## src/rtl/cdb_pkg.sv

```systemverilog
// Shared types and constants for the Common Data Bus transmitter.
// cdb_msg_t is the default payload carried from a functional unit to the CDB.
package cdb_pkg;

  localparam int CDB_TAG_W  = 5;
  localparam int CDB_DATA_W = 32;

  typedef struct packed {
    logic [CDB_TAG_W-1:0]  tag;
    logic [CDB_DATA_W-1:0] value;
  } cdb_msg_t;

  // ROB tag 0 means "no dependency" and must never be broadcast
  localparam logic [CDB_TAG_W-1:0] TAG_NONE = '0;

endpackage

```

## src/rtl/cdb_src_fifo.sv

```systemverilog
// Per-source result queue: DEPTH-entry FIFO with combinational head,
// synchronous flush clear and asynchronous reset.
module cdb_src_fifo
  import cdb_pkg::*;
#(
  parameter int  DEPTH = 2,
  parameter type msg_t = cdb_msg_t
) (
  input  logic                     clk,
  input  logic                     rst,
  input  logic                     flush,
  input  logic                     push,
  input  msg_t                     push_msg,
  input  logic                     pop,
  output msg_t                     head,
  output logic [$clog2(DEPTH):0]   count
);

  localparam int PTR_W = $clog2(DEPTH);
  localparam int CNT_W = PTR_W + 1;

  msg_t             mem [DEPTH];
  logic [PTR_W-1:0] wr_ptr_reg, rd_ptr_reg;
  logic [CNT_W-1:0] count_reg, count_next;
  logic             full, empty, do_push, do_pop;

  assign full    = (count_reg == CNT_W'(DEPTH));
  assign empty   = (count_reg == '0);
  assign do_push = push && !full && !flush;
  assign do_pop  = pop && !empty && !flush;

  always_comb begin
    count_next = count_reg;
    case ({do_push, do_pop})
      2'b10:   count_next = count_reg + CNT_W'(1);
      2'b01:   count_next = count_reg - CNT_W'(1);
      default: count_next = count_reg;
    endcase
  end

  // Pointers wrap naturally because DEPTH is a power of two
  always_ff @(posedge clk or posedge rst) begin
    if (rst) begin
      wr_ptr_reg <= '0;
      rd_ptr_reg <= '0;
      count_reg  <= '0;
    end else if (flush) begin
      wr_ptr_reg <= '0;
      rd_ptr_reg <= '0;
      count_reg  <= '0;
    end else begin
      if (do_push) wr_ptr_reg <= wr_ptr_reg + PTR_W'(1);
      if (do_pop)  rd_ptr_reg <= rd_ptr_reg + PTR_W'(1);
      count_reg <= count_next;
    end
  end

  always_ff @(posedge clk) begin
    if (do_push) mem[wr_ptr_reg] <= push_msg;
  end

  assign head  = mem[rd_ptr_reg];
  assign count = count_reg;

endmodule

```

## src/rtl/cdb_arbiter.sv

```systemverilog
// CDB transmitter: queues FU results per source, picks one per cycle by
// round-robin and broadcasts it from registers.
module cdb_arbiter
  import cdb_pkg::*;
#(
  parameter int NUM_SRC = 4,
  parameter int DEPTH   = 2,
  parameter int TAG_W   = CDB_TAG_W,
  parameter int DATA_W  = CDB_DATA_W
) (
  input  logic                        clk,
  input  logic                        rst,
  input  logic                        flush,
  input  logic [NUM_SRC-1:0]          fu_valid,
  input  logic [NUM_SRC*TAG_W-1:0]    fu_tag,
  input  logic [NUM_SRC*DATA_W-1:0]   fu_value,
  output logic [NUM_SRC-1:0]          fu_ready,
  output logic                        cdb_valid,
  output logic [TAG_W-1:0]            cdb_tag,
  output logic [DATA_W-1:0]           cdb_value,
  output logic [$clog2(NUM_SRC)-1:0]  cdb_src,
  output logic                        err_tag0
);

  localparam int SRC_W = $clog2(NUM_SRC);
  localparam int CNT_W = $clog2(DEPTH) + 1;

  typedef struct packed {
    logic [TAG_W-1:0]  tag;
    logic [DATA_W-1:0] value;
  } msg_t;

  msg_t               head [NUM_SRC];
  logic [CNT_W-1:0]   count [NUM_SRC];
  logic [NUM_SRC-1:0] push, pop, nonempty, tag0_hit;

  logic               grant_valid;
  logic [SRC_W-1:0]   grant_idx;
  logic [SRC_W-1:0]   rr_ptr_reg, rr_ptr_next;

  logic               cdb_valid_reg;
  logic [TAG_W-1:0]   cdb_tag_reg;
  logic [DATA_W-1:0]  cdb_value_reg;
  logic [SRC_W-1:0]   cdb_src_reg;
  logic               err_tag0_reg;

  genvar gi;
  generate
    for (gi = 0; gi < NUM_SRC; gi++) begin : g_src
      logic [TAG_W-1:0] src_tag;
      logic             accept;
      msg_t             src_msg;

      assign src_tag       = fu_tag[gi*TAG_W +: TAG_W];
      assign src_msg.tag   = src_tag;
      assign src_msg.value = fu_value[gi*DATA_W +: DATA_W];

      // Ready reflects stored occupancy only, so a full queue stalls its source
      assign fu_ready[gi] = (count[gi] < CNT_W'(DEPTH));
      assign nonempty[gi] = (count[gi] != '0);
      assign accept       = fu_valid[gi] && fu_ready[gi] && !flush;
      assign push[gi]     = accept && (src_tag != TAG_W'(TAG_NONE));
      assign tag0_hit[gi] = accept && (src_tag == TAG_W'(TAG_NONE));
      assign pop[gi]      = grant_valid && (grant_idx == SRC_W'(gi));

      cdb_src_fifo #(
        .DEPTH (DEPTH),
        .msg_t (msg_t)
      ) u_fifo (
        .clk      (clk),
        .rst      (rst),
        .flush    (flush),
        .push     (push[gi]),
        .push_msg (src_msg),
        .pop      (pop[gi]),
        .head     (head[gi]),
        .count    (count[gi])
      );
    end
  endgenerate

  // First non-empty queue at or after rr_ptr, wrapping
  always_comb begin
    int               idx;
    logic [SRC_W-1:0] cand;
    grant_valid = 1'b0;
    grant_idx   = '0;
    idx         = 0;
    cand        = '0;
    for (int k = 0; k < NUM_SRC; k++) begin
      idx = int'(rr_ptr_reg) + k;
      if (idx >= NUM_SRC) idx = idx - NUM_SRC;
      cand = SRC_W'(idx);
      if (!grant_valid && nonempty[cand]) begin
        grant_valid = 1'b1;
        grant_idx   = cand;
      end
    end
    if (flush) grant_valid = 1'b0;
  end

  always_comb begin
    rr_ptr_next = rr_ptr_reg;
    if (flush) begin
      rr_ptr_next = '0;
    end else if (grant_valid) begin
      if (grant_idx == SRC_W'(NUM_SRC - 1)) rr_ptr_next = '0;
      else                                  rr_ptr_next = grant_idx + SRC_W'(1);
    end
  end

  always_ff @(posedge clk or posedge rst) begin
    if (rst) begin
      rr_ptr_reg    <= '0;
      cdb_valid_reg <= 1'b0;
      cdb_tag_reg   <= '0;
      cdb_value_reg <= '0;
      cdb_src_reg   <= '0;
      err_tag0_reg  <= 1'b0;
    end else begin
      rr_ptr_reg <= rr_ptr_next;
      if (|tag0_hit) err_tag0_reg <= 1'b1;
      if (grant_valid) begin
        cdb_valid_reg <= 1'b1;
        cdb_tag_reg   <= head[grant_idx].tag;
        cdb_value_reg <= head[grant_idx].value;
        cdb_src_reg   <= grant_idx;
      end else begin
        // payload holds its last value when idle
        cdb_valid_reg <= 1'b0;
      end
    end
  end

  assign cdb_valid = cdb_valid_reg;
  assign cdb_tag   = cdb_tag_reg;
  assign cdb_value = cdb_value_reg;
  assign cdb_src   = cdb_src_reg;
  assign err_tag0  = err_tag0_reg;

endmodule

```

## config.mk

```make
export PLATFORM = asap7
export DESIGN_NAME = cdb_arbiter
export DESIGN_NICKNAME = d
export VERILOG_FILES = /design/src/rtl/cdb_pkg.sv /design/src/rtl/cdb_src_fifo.sv /design/src/rtl/cdb_arbiter.sv
export SDC_FILE = /design/constraint.sdc
export NUM_CORES = 1
export LEC_CHECK = 0
export ABC_CLOCK_PERIOD_IN_PS = 380
export BUFFER_PORTS_ARGS = -buffer_cell BUFx3_ASAP7_75t_R
export CELL_PAD_IN_SITES_DETAIL_PLACEMENT = 0
export CELL_PAD_IN_SITES_GLOBAL_PLACEMENT = 1
export CORE_ASPECT_RATIO = 0.6
export CORE_MARGIN = 2
export CORE_UTILIZATION = 35
export CORNER = TC
export CTS_CLUSTER_SIZE = 10
export DETAILED_ROUTE_END_ITERATION = 8
export GPL_ROUTABILITY_DRIVEN = 1
export GPL_TIMING_DRIVEN = 0
export PLACE_DENSITY_LB_ADDON = 0.1
export SYNTH_ARGS = -nofsm -noshare
export SYNTH_HDL_FRONTEND = slang
export SYNTH_HIERARCHICAL = 1
export SYNTH_MINIMUM_KEEP_SIZE = 0
export SYNTH_SLANG_ARGS = --single-unit
```

## constraint.sdc

```tcl
# times in ps, capacitances in fF
create_clock -name clk -period 380 [get_ports clk]
set_input_delay 0 -clock clk [delete_from_list [all_inputs] [get_ports clk]]
set_output_delay 0 -clock clk [all_outputs]
set_load 5 [all_outputs]
```

; Word level (Yosys, flattened, before mapping)
; Memory sizes are Yosys's and may differ from the RTL's.
; Index checks and enable logic that the tools add are counted.
[totals]
ff_bits = 59
ramBits = 296
inputBits = 155
out_inout_bits = 45
elab_cells = 217
mem_count = 4
[op_classes]
add_sub_neg = 24
magnitude_cmp = 13
n_eq_ne = 15
muxes = 60
n_bitwise = 1
reduce_logical = 82
[memory_table]
columns = name, words, word_bits, rd, rd_clocked_by_memory_dff, write_ports, line
row1 = g_src[0].u_fifo.mem, 2, 37, 1, 0, 1, cdb_src_fifo.sv:22  ; msg_t mem [DEPTH];
row2 = g_src[1].u_fifo.mem, 2, 37, 1, 0, 1, cdb_src_fifo.sv:22
row3 = g_src[2].u_fifo.mem, 2, 37, 1, 0, 1, cdb_src_fifo.sv:22
row4 = g_src[3].u_fifo.mem, 2, 37, 1, 0, 1, cdb_src_fifo.sv:22
[ops]
columns = op, n
row1 = 37-bit binary-select mux with 2-bit select, 1
row2 = 37-bit two-way mux, 2
row3 = 1-bit logical AND, 39
row4 = 1-bit two-way mux, 34
row5 = 2-bit two-way mux, 15
row6 = 2-bit nonzero test, 13
row7 = "2-bit == test, second input constant", 10
row8 = 5-bit zero test, 4
row9 = 5-bit nonzero test, 4
row10 = 2-bit one-hot mux with 2 select lines, 4
row11 = "2-bit by 1-bit subtractor with 2-bit output, second input constant", 8
row12 = "3-bit >= comparator, second input constant", 4
row13 = 1-bit zero test, 12
row14 = "2-bit by 3-bit less-than comparator with 1-bit output, second input constant", 4
row15 = 3-bit nonzero test, 4
row16 = "2-bit by 1-bit adder with 2-bit output, second input constant", 5
row17 = "2-bit by 1-bit == test with 1-bit output, second input constant", 5
row18 = 2-bit zero test, 5
row19 = "1-bit adder, second input constant", 8
row20 = 1-bit binary-select mux with 2-bit select, 4
row21 = "2-bit less-than comparator, second input constant", 4
row22 = "2-bit by 2-bit adder with 3-bit output, second input constant", 2
row23 = 4-bit OR reduction, 1
row24 = "2-bit by 1-bit adder with 3-bit output, second input constant", 1
row25 = other kinds (2), 2

; Longest topological paths before layout
; Gate-level depths: netlist of run 1.
[logic_depth]
ltp_word = 21
ltp_mapped = 12

; Hierarchy
; Netlist of run 1, hierarchy kept.
[modules_own_cells]
columns = module, n_inst, cells_per_inst, area_each_um2
row1 = cdb_src_fifo, 4, 432, 52.605
row2 = cdb_arbiter, 1, 429, 61.615

; Worst setup path before layout of run 1
; OpenSTA, ideal clock, no wires.
[synth_path]
kind = register to register
start = reg g_src[0].u_fifo.count_reg[1]
end = reg g_src[0].u_fifo.rd_ptr_reg
setup_ps = 18.7
arrival_ps = 400.2
required_ps = 361.3
slack_ps = -38.9
path_stages_with_launch = 13
path_buffers = 2
path_cell_list = DFFASRHQNx1 > INVx1 > NOR2x1 > AND4x2 > OR2x2 > BUFx3 > BUFx2 > OR3x1 > INVx1 > INVx1 > AO21x1 > XOR2x2 > AND2x2
[synth_via]
elab_chain_cells = 18
word_cells_on_any_way = 31
[synth_lines]
columns = element, line
row1 = start: declaration, cdb_src_fifo.sv:24  ; logic [CNT_W-1:0] count_reg, count_next;
row2 = start signal: assignment, cdb_src_fifo.sv:54  ; count_reg <= count_next;
row3 = 2-bit nonzero test *, cdb_arbiter.sv:60  ; assign nonempty[gi] = (count[gi] != '0);
row4 = 1-bit binary-select mux with 2-bit select, cdb_arbiter.sv:94  ; if (!grant_valid && nonempty[cand]) begin
row5 = 1-bit two-way mux (not written as such), cdb_arbiter.sv:94
row6 = 1-bit two-way mux, cdb_arbiter.sv:94
row7 = 1-bit zero test, cdb_arbiter.sv:94
row8 = 1-bit logical AND, cdb_arbiter.sv:94
row9 = 1-bit two-way mux, cdb_arbiter.sv:94
row10 = 1-bit zero test, cdb_arbiter.sv:94
row11 = [... 2 more ...], --
row12 = 1-bit zero test, cdb_arbiter.sv:94
row13 = 1-bit logical AND, cdb_arbiter.sv:94
row14 = 1-bit two-way mux or 2-bit two-way mux (tied branches), cdb_arbiter.sv:94
row15 = 1-bit two-way mux or 2-bit zero test (tied branches), "cdb_arbiter.sv:99, cdb_arbiter.sv:64"
row16 = 1-bit logical AND *, cdb_arbiter.sv:64  ; assign pop[gi] = grant_valid && (grant_idx == SRC_W'(gi));
row17 = via pop[0], cdb_arbiter.sv:35  ; logic [NUM_SRC-1:0] push, pop, nonempty, tag0_hit;
row18 = 1-bit logical AND * (2 in a row), cdb_src_fifo.sv:30  ; assign do_pop = pop && !empty && !flush;
row19 = 2-bit nonzero test (no line) *, --
row20 = end signal: assignment, cdb_src_fifo.sv:53  ; if (do_pop) rd_ptr_reg <= rd_ptr_reg + PTR_W'(1);
row21 = end: declaration, cdb_src_fifo.sv:23  ; logic [PTR_W-1:0] wr_ptr_reg, rd_ptr_reg;
; The timed path passes the listed nets; every way through them passes the cells marked *. The select of a mux whose other input is x is not followed.
; A chain may end at the register's enable or synchronous reset.

; Worst setup path after layout of run 1
[layout_path]
start = reg g_src[1].u_fifo.count_reg[1]
end = reg g_src[0].u_fifo.rd_ptr_reg
[layout_via]
elab_chain_cells = 18
word_cells_on_any_way = 29
[layout_lines]
columns = element, line
row1 = start: declaration, cdb_src_fifo.sv:24
row2 = start signal: assignment, cdb_src_fifo.sv:54
row3 = 2-bit nonzero test *, cdb_arbiter.sv:60
row4 = 1-bit binary-select mux with 2-bit select, cdb_arbiter.sv:94
row5 = 1-bit two-way mux (not written as such), cdb_arbiter.sv:94
row6 = 1-bit two-way mux, cdb_arbiter.sv:94
row7 = 1-bit zero test, cdb_arbiter.sv:94
row8 = 1-bit logical AND, cdb_arbiter.sv:94
row9 = 1-bit two-way mux, cdb_arbiter.sv:94
row10 = 1-bit zero test, cdb_arbiter.sv:94
row11 = [... 2 more ...], --
row12 = 1-bit zero test, cdb_arbiter.sv:94
row13 = 1-bit logical AND, cdb_arbiter.sv:94
row14 = 1-bit two-way mux or 2-bit two-way mux (tied branches), cdb_arbiter.sv:94
row15 = 1-bit two-way mux or 2-bit zero test (tied branches), "cdb_arbiter.sv:99, cdb_arbiter.sv:64"
row16 = 1-bit logical AND *, cdb_arbiter.sv:64
row17 = via pop[0], cdb_arbiter.sv:35
row18 = 1-bit logical AND * (2 in a row), cdb_src_fifo.sv:30
row19 = 2-bit nonzero test (no line) *, --
; Marks and branches as above.

==> metrics.csv, run 1 <==
stage,metric,value,unit
run_status,status,finished clean,
clock_tree,H-Tree Depth,2,
sta,final hold vios,0,
setup_path,delay of the slowest cell on the worst path,67,ps
routing,Starting DRT DRC Count,467,
grt,number of global-route vias before repair,20670,
setup_path,worst-path maximum fanout,10,
routing,DR WL M4,796,microns
setup_path,CP arrival,447,ps
routing,vias,24650,
yosys,Post-synth top flop,DFFHQNx1,
setup_path,Worst R2R End,g_src[0].u_fifo/rd_ptr_reg,
yosys,Synth area leaders,"DFFHQNx1 32%, AND3x1 9.6%, AO21x2 9.0%",
yosys,"area leader, netlist",DFFHQNx1,
place,detailed-placement wirelength estimate,6299,microns
yosys,ys async rst share,16.62,%
yosys,Post-synth top cells,"375 x INVx1, 300 x AND3x1, 296 x DFFHQNx1",
sta,RSZ-0062 raised after global routing,false,
die,die footprint,1024,sq um
routing,vias per cell,6.922,
final_layout,Largest register FFs,296,
die,row cnt,79,
setup_path,crit path launch type,flip-flop,
grt,total congestion overflow,0,
routing,Post-Route WL,8902,microns
final_layout,antenna fix cells,0,
final_layout,Layout Nets,3507,
yosys,Yosys Warn Count,36,
final_layout,share of layout cells above drive strength 1,57.87,%
yosys,synthesized flop and latch total,355,
clock_tree,Root Driver,BUFx8,
clock_tree,number of CTS-inserted buffers,41,
pwr,Final Total Pwr,4944,uW
sta,Period minus WS final,375.7,ps
pwr,Leakage,0.3527,uW
setup_path,Setup CP Type,flip-flop to flip-flop,
pwr,Max rail drop VDD,3752,uV
final_layout,Layout area overhead,39.14,%
setup_path,Reg-to-Reg Start,g_src[1].u_fifo/count[1],
die,IO Pins,200,
sta,Clock Skew,8.895,ps
pwr,Pwr per Cell Area,13060,nW/um^2
clock_tree,CTS tree,done,
sta,FMAX,2662,MHz
setup_path,Worst Setup SP,g_src[1].u_fifo/count[1],
place,I/O Buffers,199,
routing,TritonRoute pass-1 iters,4,
grt,largest net degree at the start of global routing,28,
routing,M3 WL post-DR,3891,microns
clock_tree,Clock transition at path regs,11,ps
clock_tree,Sink Count,355,
setup_path,slowest CP cell,DFFASRHQNx1,
routing,WL M2,3901,microns
sta,max-slew violation count,0,
setup_path,r2r setup slk,4,ps
yosys,"Seq/Total Area, Yosys",39.95,%
setup_path,Setup crit end kind,flip-flop,
yosys,top-count cell post-synth,INVx1,
setup_path,Critical Path RT,452,ps
routing,DRC errors left,0,
sta,fin crit share,98.86,%
setup_path,"Cell Chain, Critical Path",INVx2 > OR2x2 > AO221x1 > NOR3x1 > BUFx6f > OR3x1 > INVx2 > INVx2 > AO21x1 > XOR2x2 > AND2x2,
die,Die X-Extent,39.99,microns
final_layout,final cell count without fillers,3561,
sta,Final setup viols,0,
yosys,synthesized cell area,272.0,sq um
die,Core ar.,766.0,sq um
yosys,"Distinct cells, synth",40,
min_path,Hold Path Cell Cnt,5,
sta,Least-Margin Pin Slew,97.33,ps
place,routability cong.,0.5998,
grt,GRT Overall Usage,9.687,%
clock_tree,clk buf depth,3,
yosys,mean post-synth cell area,0.1261,sq um
min_path,Hold Crit Class,primary input to flip-flop,
routing,Detail Route Antenna Nets,0,
routing,DR WL/cell,2.500,microns
yosys,Cells after Synth,2157,
die,starting density of the core,35.52,%
die,Die H,25.60,microns
yosys,Synth top area share,31.73,%
clock_tree,insertion delay to the later sink of the worst-skew pair,95,ps
flow_run,Max Cap Viol,0,
sta,Slew headroom,69.59,%
setup_path,FF-to-FF path depth,11,
setup_path,Worst Setup EP,g_src[0].u_fifo/rd_ptr_reg,
place,Placed Cells,2609,
grt,global-route wire length before repair,12260,microns
setup_path,cell mode on critical path,INVx2,
-- kinds of logic (layout without fill, tap and decap cells) --
family	Yosys count	after routing	share of synthesized area (%)
flip-flops	355	355	39.95
other	5	59	0.08039
AND/OR/NAND/NOR	600	600	19.89
XOR/XNOR	8	8	0.4716
buffers and inverters	555	1707	12.18
AO/OA/AOI/OAI	634	634	27.43
-- routing by layer --
layer / part of all wire [%] / global-route usage [%]
M4: 8.9 / 2.847
M2: 44 / 24.93
M7: 0 / 0
M6: 0.067 / 0
M3: 44 / 17.44
M5: 3.4 / 2.172
-- stage by stage --
stage / util, % / worst slack [ps] / hold WS, ps / TNS, ps / instance area [sq um]
after floorplan: - / -9.111 / -12.55 / -15.68 / 274.6
after global placement: 38.88 / -51.86 / 17.67 / -385.2 / 297.8
after detailed placement: 38.93 / -55.05 / 18.70 / -432.7 / 298.2
after CTS: 46.12 / 1.848 / -62.79 / 0 / 353.2
after global routing: 49.41 / 0.7602 / 4.083 / 0 / 378.5
final: 49.41 / 4.325 / 6.820 / 0 / 378.5
-- worst min-delay path by stage --
stage	startpoint	end	slack [ps]
5_1_grt	fu_value[22]	g_src[0].u_fifo/mem[1][22]	4
4_1_cts	fu_value[50]	g_src[1].u_fifo/mem[0][18]	-63
6_report	flush	g_src[1].u_fifo/count[0]	7
3_3_place_gp	rst	g_src[1].u_fifo/count[0]	18
2_1_floorplan	rst	g_src[0].u_fifo/count[0]	-13
3_5_place_dp	rst	g_src[1].u_fifo/count[1]	19
-- worst max-delay path, delay by kind of cell, from the launching register on --
kind | cells | cell delay (ps)
AO/OA/AOI/OAI | 2 | 57
buffers and inverters | 4 | 81
XOR/XNOR | 1 | 33
AND/OR/NAND/NOR | 4 | 111
flip-flops | 1 | 67
-- power breakdown --
group | total, uW | switching, uW | internal [uW]
sequential | 1840 | 181 | 1660
clock | 1210 | 461 | 745
combinational | 1900 | 877 | 1020
total | 4940 | 1520 | 3420
-- area by class of cell --
class                      instances  area [sq um]
buffer                           171         16.29
tap                              198         5.774
timing repair buffer            1101         84.05
tie                               59         2.581
clock buffer                      54         13.73
inverter                         381         17.01
multi-input combinational       1242         130.4
sequential                       355         108.7
fill                            4072         387.5
-- placed cells by master (no fill, tap or decap), drive strengths merged, types with 14 or more instances in the layout --
master / count
BUF: 1326
INV: 381
AO21: 307
AND3: 302
DFFHQN: 296
NAND2: 202
OA21: 195
OA31: 74
DFFASRHQN: 59
TIEHI: 59
AND4: 47
AO33: 37
AND2: 14
-- repair_timing --
| item | CTS | global route |
|---|---|---|
| endpoints found under the setup margin | 12 | 75 |
| hold endpoints to repair | 375 | 137 |
| resized for setup | 9 | 9 |
| pin swaps | 3 | 6 |
| setup buffers | 21 | 13 |
| hold buffers | 539 | 328 |
| gates cloned | 0 | 0 |
(Power assumes the default switching activity.)
==> run 2: changes to the inputs <==
--- a/config.mk
+++ b/config.mk
@@ -5,7 +5,7 @@
 export SDC_FILE = /design/constraint.sdc
 export NUM_CORES = 1
 export LEC_CHECK = 0
-export ABC_CLOCK_PERIOD_IN_PS = 380
+export ABC_CLOCK_PERIOD_IN_PS = 440
 export BUFFER_PORTS_ARGS = -buffer_cell BUFx3_ASAP7_75t_R
 export CELL_PAD_IN_SITES_DETAIL_PLACEMENT = 0
 export CELL_PAD_IN_SITES_GLOBAL_PLACEMENT = 1
@@ -20,6 +20,4 @@
 export PLACE_DENSITY_LB_ADDON = 0.1
 export SYNTH_ARGS = -nofsm -noshare
 export SYNTH_HDL_FRONTEND = slang
-export SYNTH_HIERARCHICAL = 1
-export SYNTH_MINIMUM_KEEP_SIZE = 0
 export SYNTH_SLANG_ARGS = --single-unit
==> constraint.sdc (replaced) <==
# times in ps, capacitances in fF
create_clock -name clk -period 440 [get_ports clk]
set_input_delay 0 -clock clk [delete_from_list [all_inputs] [get_ports clk]]
set_output_delay 0 -clock clk [all_outputs]
set_load 5 [all_outputs]
==> run 2 against run 1 <==
Hold slack got worse by 4.2 ps. Utilization grew 3.1 points. Clock power decreased by 8%. Wire length fell by 7.6%. Synthesized cell count shrank 18%. Die area shrank 14%. First-iteration DRC count shrank 11%. Combinational power rose by 36%. Non-clock buffer count fell by 44.
==> metrics.csv, run 2 <==
stage,metric,value,unit,change
pwr,sw power,1947,uW,+28%
clock_tree,Setup Buffers After CTS,0,,-100%
pwr,sequential share of power,33.9,%,-3.3 points
setup_path,Setup CP Type,flip-flop to flip-flop,,
pwr,Logic pwr share,46.2,%,+7.8 points
die,die footprint,884.3,sq um,-14%
yosys,Post-synth top flop,DFFHQNx1,,
yosys,Post-synth top cells,"310 x AO21x1, 305 x NOR2x1, 296 x DFFHQNx1",,
pwr,Leakage,0.2846,uW,-19%
grt,number of global-route vias before repair,17640,,-15%
setup_path,worst-path maximum fanout,10,,unchanged
min_path,Hold Path Origin,flush,,
routing,DRC errors left,0,,unchanged
clock_tree,insertion delay to the later sink of the worst-skew pair,97,ps,+2 ps
yosys,"Distinct cells, synth",32,,-20%
run_status,status,finished clean,,
final_layout,final core occ,52.51,%,+3.1 points
pwr,Int Pwr,3647,uW,+6.5%
setup_path,crit path launch type,flip-flop,,
routing,TritonRoute pass-1 iters,4,,unchanged
yosys,"area leader, netlist",DFFHQNx1,,
setup_path,Reg-to-Reg Start,g_src[0].u_fifo.count[1],,
setup_path,Critical Path RT,522,ps,+71 ps
final_layout,share of layout cells above drive strength 1,51.84,%,-6.0 points
yosys,Compound-Gate Fraction of Synth Area,24.11,%,-3.3 points
yosys,Synth top area share,37.56,%,+5.8 points
clock_tree,CTS tree,done,,
yosys,xor-xnor portion of the synthesized cell area,0.3489,%,-0.12 points
yosys,mean post-synth cell area,0.1305,sq um,+3.5%
routing,Post-Route WL,8229,microns,-7.6%
sta,fin crit share,92.46,%,-6.4 points
die,row cnt,72,,-8.9%
sta,Final TNS setup,0,ps,unchanged
min_path,Hold Crit Class,primary input to flip-flop,,
die,IO Pins,200,,unchanged
yosys,main combinational cell family by area after synthesis,compound AO/OA/AOI/OAI gates,,
routing,vias,21550,,-13%
yosys,Yosys Warn Count,1,,-97%
sta,Least-Margin Pin Slew,95.13,ps,-2.193 ps
place,I/O Buffers,199,,unchanged
routing,DR WL/cell,2.595,microns,+3.8%
clock_tree,clk buf depth,3,,unchanged
clock_tree,number of CTS-inserted buffers,41,,unchanged
setup_path,CP arrival,489,ps,+42 ps
die,starting density of the core,35.83,%,+0.31 points
die,Die X-Extent,37.08,microns,-7.3%
sta,Period minus WS final,406.8,ps,+31.16 ps
yosys,Synth area leaders,"DFFHQNx1 38%, AO21x1 12%, NOR2x1 12%",,
pwr,Pwr per Cell Area,16610,nW/um^2,+27%
sta,final hold vios,0,,unchanged
clock_tree,H-Tree Depth,2,,unchanged
die,Core ar.,641.4,sq um,-16%
sta,max-slew violation count,0,,unchanged
final_layout,Layout area overhead,46.54,%,
yosys,ys async rst share,16.62,%,unchanged
pwr,Sw Ratio,34.81,%,+4.1 points
routing,vias per cell,6.795,,-1.8%
place,routability cong.,0.5825,,-2.9%
routing,Detail Route Antenna Nets,0,,unchanged
clock_tree,Root Driver,BUFx8,,
yosys,Cells after Synth,1761,,-18%
routing,Starting DRT DRC Count,416,,-11%
die,Die H,23.85,microns,-6.8%
sta,Final setup viols,0,,unchanged
grt,largest net degree at the start of global routing,26,,-7.1%
final_layout,antenna fix cells,0,,unchanged
place,detailed-placement wirelength estimate,5913,microns,-6.1%
yosys,synthesized flop and latch total,355,,unchanged
yosys,top-count cell post-synth,AO21x1,,
grt,total congestion overflow,0,,unchanged
yosys,Adder-Cell Fraction of Synth Area,0,%,unchanged
pwr,Clk pwr share,19.8,%,-4.6 points
setup_path,Worst Setup SP,g_src[0].u_fifo.count[1],,
sta,FMAX,2458,MHz,-7.7%
yosys,"Seq/Total Area, Yosys",47.29,%,+7.3 points
sta,Slew headroom,70.27,%,+0.69 points
pwr,Max rail drop VDD,4550,uV,+21%
final_layout,Largest register FFs,296,,unchanged
grt,global-route wire length before repair,11090,microns,-9.5%
final_layout,Layout Nets,3121,,-11%
clock_tree,Sink Count,355,,unchanged
sta,Clock Skew,9.855,ps,+0.9597 ps
yosys,synthesized cell area,229.8,sq um,-16%
setup_path,Setup crit end kind,flip-flop,,
grt,GRT Overall Usage,10.35,%,+0.66 points
final_layout,"most common cell after layout, fill and taps aside",BUFx2,,
final_layout,most frequent cells in the layout,"1044 x BUFx2, 310 x AO21x1, 305 x NOR2x1",,
clock_tree,Clock transition at path regs,12,ps,about the same
flow_run,Max Cap Viol,0,,unchanged
sta,RSZ-0062 raised after global routing,false,,
yosys,simple-gate share of the synthesized area,20.38,%,+0.49 points
==> run 2: cell count changes after synthesis, moves of 133 or more <==
cell / change
AO21x1: +243
AND3x1: -290
OA211x2: +133
OA21x2: -153
NOR2x1: +298
AO21x2: -240
INVx1: -177
==> run 2: final cells by class <==
class                      instances  area [sq um]
tap                              181         5.278
clock inverter                     1        0.1458
inverter                         199         8.763
sequential                       355         108.7
buffer                           124         9.287
multi-input combinational       1082         103.1
timing repair buffer            1104         83.88
tie                               59         2.581
clock buffer                      66         15.10
fill                            3467         304.6
==> run 2: stage by stage <==
step | total power, uW | std cells | worst slack [ps] | hold WS [ps] | instance area (sq um)
after floorplan | 3663 | 1819 | 89.27 | 8.200 | 232.3
after global placement | 4208 | 2199 | 43.32 | 24.42 | 255.0
after detailed placement | 4217 | 2201 | 40.60 | 15.53 | 255.7
after CTS | 5461 | 2724 | 34.95 | -78.29 | 304.2
after global routing | 5759 | 3171 | 18.66 | 1.656 | 336.8
final | 5594 | 3171 | 33.17 | 2.572 | 336.8
==> run 2: cell families (layout without fill, tap and decap cells) <==
family	after synthesis	count (layout)
buffers and inverters	323	1494
AOI/OAI and AO/OA	547	547
other	1	59
DFF	355	355
and+or+nand+nor	530	530
xor gates and xnor gates	5	5
==> run 2: power by group through the flow <==
stage	sequential, uW	combinational (uW)	clock, uW
3_5_place_dp	1920	2300	0
6_report	1900	2590	1110
5_1_grt	1920	2690	1150
2_1_floorplan	1890	1770	0
3_3_place_gp	1920	2290	0
4_1_cts	1900	2450	1110
==> run 2: path summary, 6_finish.rpt <==
check                                        endpoint  slack (ps)  cells past startpoint
max in group asynchronous               cdb_value[10]         303                     10
hold / removal               g_src[2].u_fifo.count[1]           3                      5
min in group asynchronous    g_src[2].u_fifo.count[0]          17                      8
setup reg to reg                         cdb_value[9]          33                      8
hold reg to reg            g_src[0].u_fifo.mem[1][11]          69                      2
setup / recovery                         cdb_value[9]          33                      8
==> run 2: metal layers <==
layer | track usage, % | vias to the layer above | wire (microns) | part of all wire, %
M1 | - | 8199 | - | -
M2 | 25.60 | 11790 | 3452 | 42
M3 | 19.05 | 1302 | 3638 | 44
M4 | 3.642 | 250 | 836 | 10
M5 | 2.295 | 2 | 300 | 3.6
M6 | 0 | 0 | 0 | 0
M7 | 0 | - | 0 | 0
==> run 2: what timing repair did <==
item / CTS / global route
resized for setup: 0 / 0
hold endpoints to repair: 381 / 189
setup endpoints to repair: 0 / 0
hold buffers: 456 / 447
==> run 2: worst max-delay path, stage by stage, from the launching register on <==
cell and delay, ps:
DFFASRHQNx1 81, NAND2x1 41, AO221x1 42, AOI21x1 24, BUFx2 42, BUFx2 43, OA211x2 50, OA33x2 40
OA21x2 20
==> run 3: changes to the inputs <==
--- a/config.mk
+++ b/config.mk
@@ -5,7 +5,7 @@
 export SDC_FILE = /design/constraint.sdc
 export NUM_CORES = 1
 export LEC_CHECK = 0
-export ABC_CLOCK_PERIOD_IN_PS = 440
+export ABC_CLOCK_PERIOD_IN_PS = 400
 export BUFFER_PORTS_ARGS = -buffer_cell BUFx3_ASAP7_75t_R
 export CELL_PAD_IN_SITES_DETAIL_PLACEMENT = 0
 export CELL_PAD_IN_SITES_GLOBAL_PLACEMENT = 1
@@ -17,7 +17,7 @@
 export DETAILED_ROUTE_END_ITERATION = 8
 export GPL_ROUTABILITY_DRIVEN = 1
 export GPL_TIMING_DRIVEN = 0
-export PLACE_DENSITY_LB_ADDON = 0.1
+export PLACE_DENSITY = 0.74
 export SYNTH_ARGS = -nofsm -noshare
 export SYNTH_HDL_FRONTEND = slang
 export SYNTH_SLANG_ARGS = --single-unit
==> constraint.sdc (replaced) <==
# times in ps, capacitances in fF
create_clock -name clk -period 400 [get_ports clk]
set_input_delay 0 -clock clk [delete_from_list [all_inputs] [get_ports clk]]
set_output_delay 0 -clock clk [all_outputs]
set_load 5 [all_outputs]
==> run 3 against run 2 <==
Cell area up 0.13%. Die area unchanged. Global-route usage is 0.56 points lower. Worst setup slack got worse by 27 ps. Largest cell class unchanged. Register-to-register slack got worse by 27 ps. Count of clock-buffer cells in the layout down 4. Critical path depth did not move. Clock skew grew 0.19 ps. Combinational power is 9.3% higher. Sequential share of layout area is essentially flat.
==> metrics.csv, run 3 (synthesized netlist as in run 2, its figures left out) <==
stage,metric,value,unit,change
run_status,status,finished clean,,
final_layout,most frequent cells in the layout,"1041 x BUFx2, 310 x AO21x1, 305 x NOR2x1",,
setup_path,Crit path max-delay family,compound AO/OA/AOI/OAI gates,,
sta,Clock Skew,10.05,ps,+0.1938 ps
min_path,Hold Path Origin,flush,,
setup_path,worst-path maximum fanout,10,,unchanged
sta,max-slew violation count,0,,unchanged
routing,vias,21630,,+0.39%
grt,largest net degree at the start of global routing,27,,+3.8%
clock_tree,Sink Count,355,,unchanged
die,die footprint,884.3,sq um,unchanged
setup_path,FF-to-FF path depth,8,,unchanged
routing,DRC errors left,0,,unchanged
clock_tree,Clock transition at path regs,12,ps,about the same
final_layout,Largest register FFs,296,,unchanged
die,row cnt,72,,unchanged
setup_path,"Cell Chain, Critical Path",NAND2x1 > AO221x1 > AOI21x1 > BUFx2 > BUFx2 > OA211x2 > OA33x2 > OA21x2,,
setup_path,Setup CP Type,flip-flop to flip-flop,,
clock_tree,H-Tree Depth,2,,unchanged
place,DP Worst Slack,14.50,ps,-26.10 ps
routing,Starting DRT DRC Count,475,,+14%
pwr,Final Total Pwr,6120,uW,+9.4%
routing,vias per cell,6.811,,+0.24%
setup_path,Reg-to-Reg Start,g_src[2].u_fifo.count[1],,
setup_path,Critical Path RT,484,ps,-38 ps
place,Placed Cells,2201,,unchanged
setup_path,slowest CP cell,DFFASRHQNx1,,
routing,DR WL/cell,2.468,microns,-4.9%
routing,DR WL M4,1101,microns,+32%
die,IO Pins,200,,unchanged
grt,number of global-route vias before repair,17540,,-0.59%
routing,Detail Route Antenna Nets,0,,unchanged
final_layout,"most common cell after layout, fill and taps aside",BUFx2,,
setup_path,delay of the slowest cell on the worst path,83,ps,+2 ps
clock_tree,CTS-repair resized insts,0,,unchanged
clock_tree,insertion delay to the later sink of the worst-skew pair,99,ps,+3 ps
sta,fin crit share,98.57,%,+6.1 points
sta,Final setup viols,0,,unchanged
final_layout,Layout area overhead,46.73,%,
clock_tree,number of CTS-inserted buffers,41,,unchanged
min_path,Hold Path Sink,g_src[3].u_fifo.count[0],,
place,Post-DP Area,255.7,sq um,unchanged
final_layout,final cell count without fillers,3176,,+0.16%
sta,final worst slack,5.723,ps,-27.44 ps
place,routability cong.,0.5927,,+1.8%
sta,Period minus WS final,394.3,ps,-12.56 ps
pwr,Pwr per Cell Area,18150,nW/um^2,+9.3%
die,Die H,23.85,microns,unchanged
routing,TritonRoute pass-1 iters,4,,unchanged
die,Core ar.,641.4,sq um,unchanged
setup_path,Worst R2R End,cdb_value[5],,
routing,M3 WL post-DR,3501,microns,-3.8%
min_path,Hold Path Cell Cnt,6,,+1
sta,Final TNS setup,0,ps,unchanged
sta,FMAX,2536,MHz,+3.2%
setup_path,Setup crit end kind,flip-flop,,
min_path,Hold Crit Class,primary input to flip-flop,,
routing,Post-Route WL,7838,microns,-4.8%
setup_path,crit path launch type,flip-flop,,
setup_path,WP buf/inv,2,,unchanged
grt,GRT Overall Usage,9.790,%,-0.56 points
pwr,Leakage,0.2856,uW,+0.35%
place,I/O Buffers,199,,unchanged
sta,RSZ-0062 raised after global routing,false,,
clock_tree,CTS tree,done,,
final_layout,share of layout cells above drive strength 1,51.92,%,+0.080 points
clock_tree,Root Driver,BUFx8,,
final_layout,Layout Nets,3128,,+0.22%
routing,WL M2,2931,microns,-15%
place,detailed-placement wirelength estimate,5561,microns,-6.0%
setup_path,r2r setup slk,6,ps,-27 ps
sta,final hold vios,0,,unchanged
die,Die X-Extent,37.08,microns,unchanged
pwr,Max rail drop VDD,5932,uV,+30%
setup_path,CP arrival,478,ps,-11 ps
grt,global-route wire length before repair,10600,microns,-4.5%
grt,total congestion overflow,0,,unchanged
sta,Least-Margin Pin Slew,84.24,ps,-10.89 ps
final_layout,fin area,337.2,sq um,+0.13%
die,starting density of the core,35.83,%,unchanged
flow_run,Max Cap Viol,0,,unchanged
clock_tree,clk buf depth,3,,unchanged
setup_path,cell mode on critical path,BUFx2,,
sta,Slew headroom,73.68,%,+3.4 points
final_layout,antenna fix cells,0,,unchanged
## run 3: cell types whose count changed in the layout (fill, tap and decap cells not counted)
cell	delta
BUFx3	+8
BUFx2	-3
BUFx16f	-2
CKINVDCx16	+1
INVx8	+1
## run 3: tightest hold or removal path, cell delays in order
cell	delay, ps
BUFx2	17
BUFx3	20
NOR2x1	9
OA211x2	23
AO21x1	14
AO21x1	13
## run 3: final cells by class
type                       instances  area [sq um]
fill                            3243         304.2
sequential                       355         108.7
multi-input combinational       1082         103.1
timing repair buffer            1111         84.51
clock buffer                      62         14.32
buffer                           124         9.287
inverter                         199         8.763
tap                              181         5.278
tie                               59         2.581
clock inverter                     3        0.7290
## run 3: layer usage
layer | track usage, % | part of all wire [%] | vias up
M7 | 0 | 0 | -
M6 | 0 | 0.013 | 0
M5 | 2.513 | 3.9 | 6
M4 | 4.276 | 14 | 250
M3 | 18.09 | 45 | 1527
M2 | 23.09 | 37 | 11640
M1 | - | - | 8211
## run 3: timing repair
action	4_1_cts	5_1_grt
hold buffers	456	446
setup endpoints to repair	0	16
hold endpoints to repair	384	188
setup buffers	0	8
## run 3: worst max path at each step
stage	endpoint	slack, ps	start	cells after the start
after floorplan	cdb_tag[2]	49	g_src[0].u_fifo.count[1]	8
after global placement	cdb_value[5]	14	g_src[0].u_fifo.count[1]	8
after detailed placement	cdb_value[5]	15	g_src[0].u_fifo.count[1]	8
after CTS	cdb_value[11]	8	g_src[0].u_fifo.count[1]	8
after global routing	cdb_value[11]	1	g_src[2].u_fifo.count[1]	8
final	cdb_value[5]	6	g_src[2].u_fifo.count[1]	8
## run 3: through the flow
stage                     hold slack, ps  util, %
after global placement             24.48    39.76
after CTS                         -78.74    47.39
after global routing              0.8886    52.57
after detailed placement           10.98    39.86
after floorplan                    8.200        -
final                              2.511    52.57
## run 3: where the power goes
group	switching (uW)	total, uW	internal, uW
clock	462	1200	737
combinational	1370	2830	1460
sequential	301	2090	1790
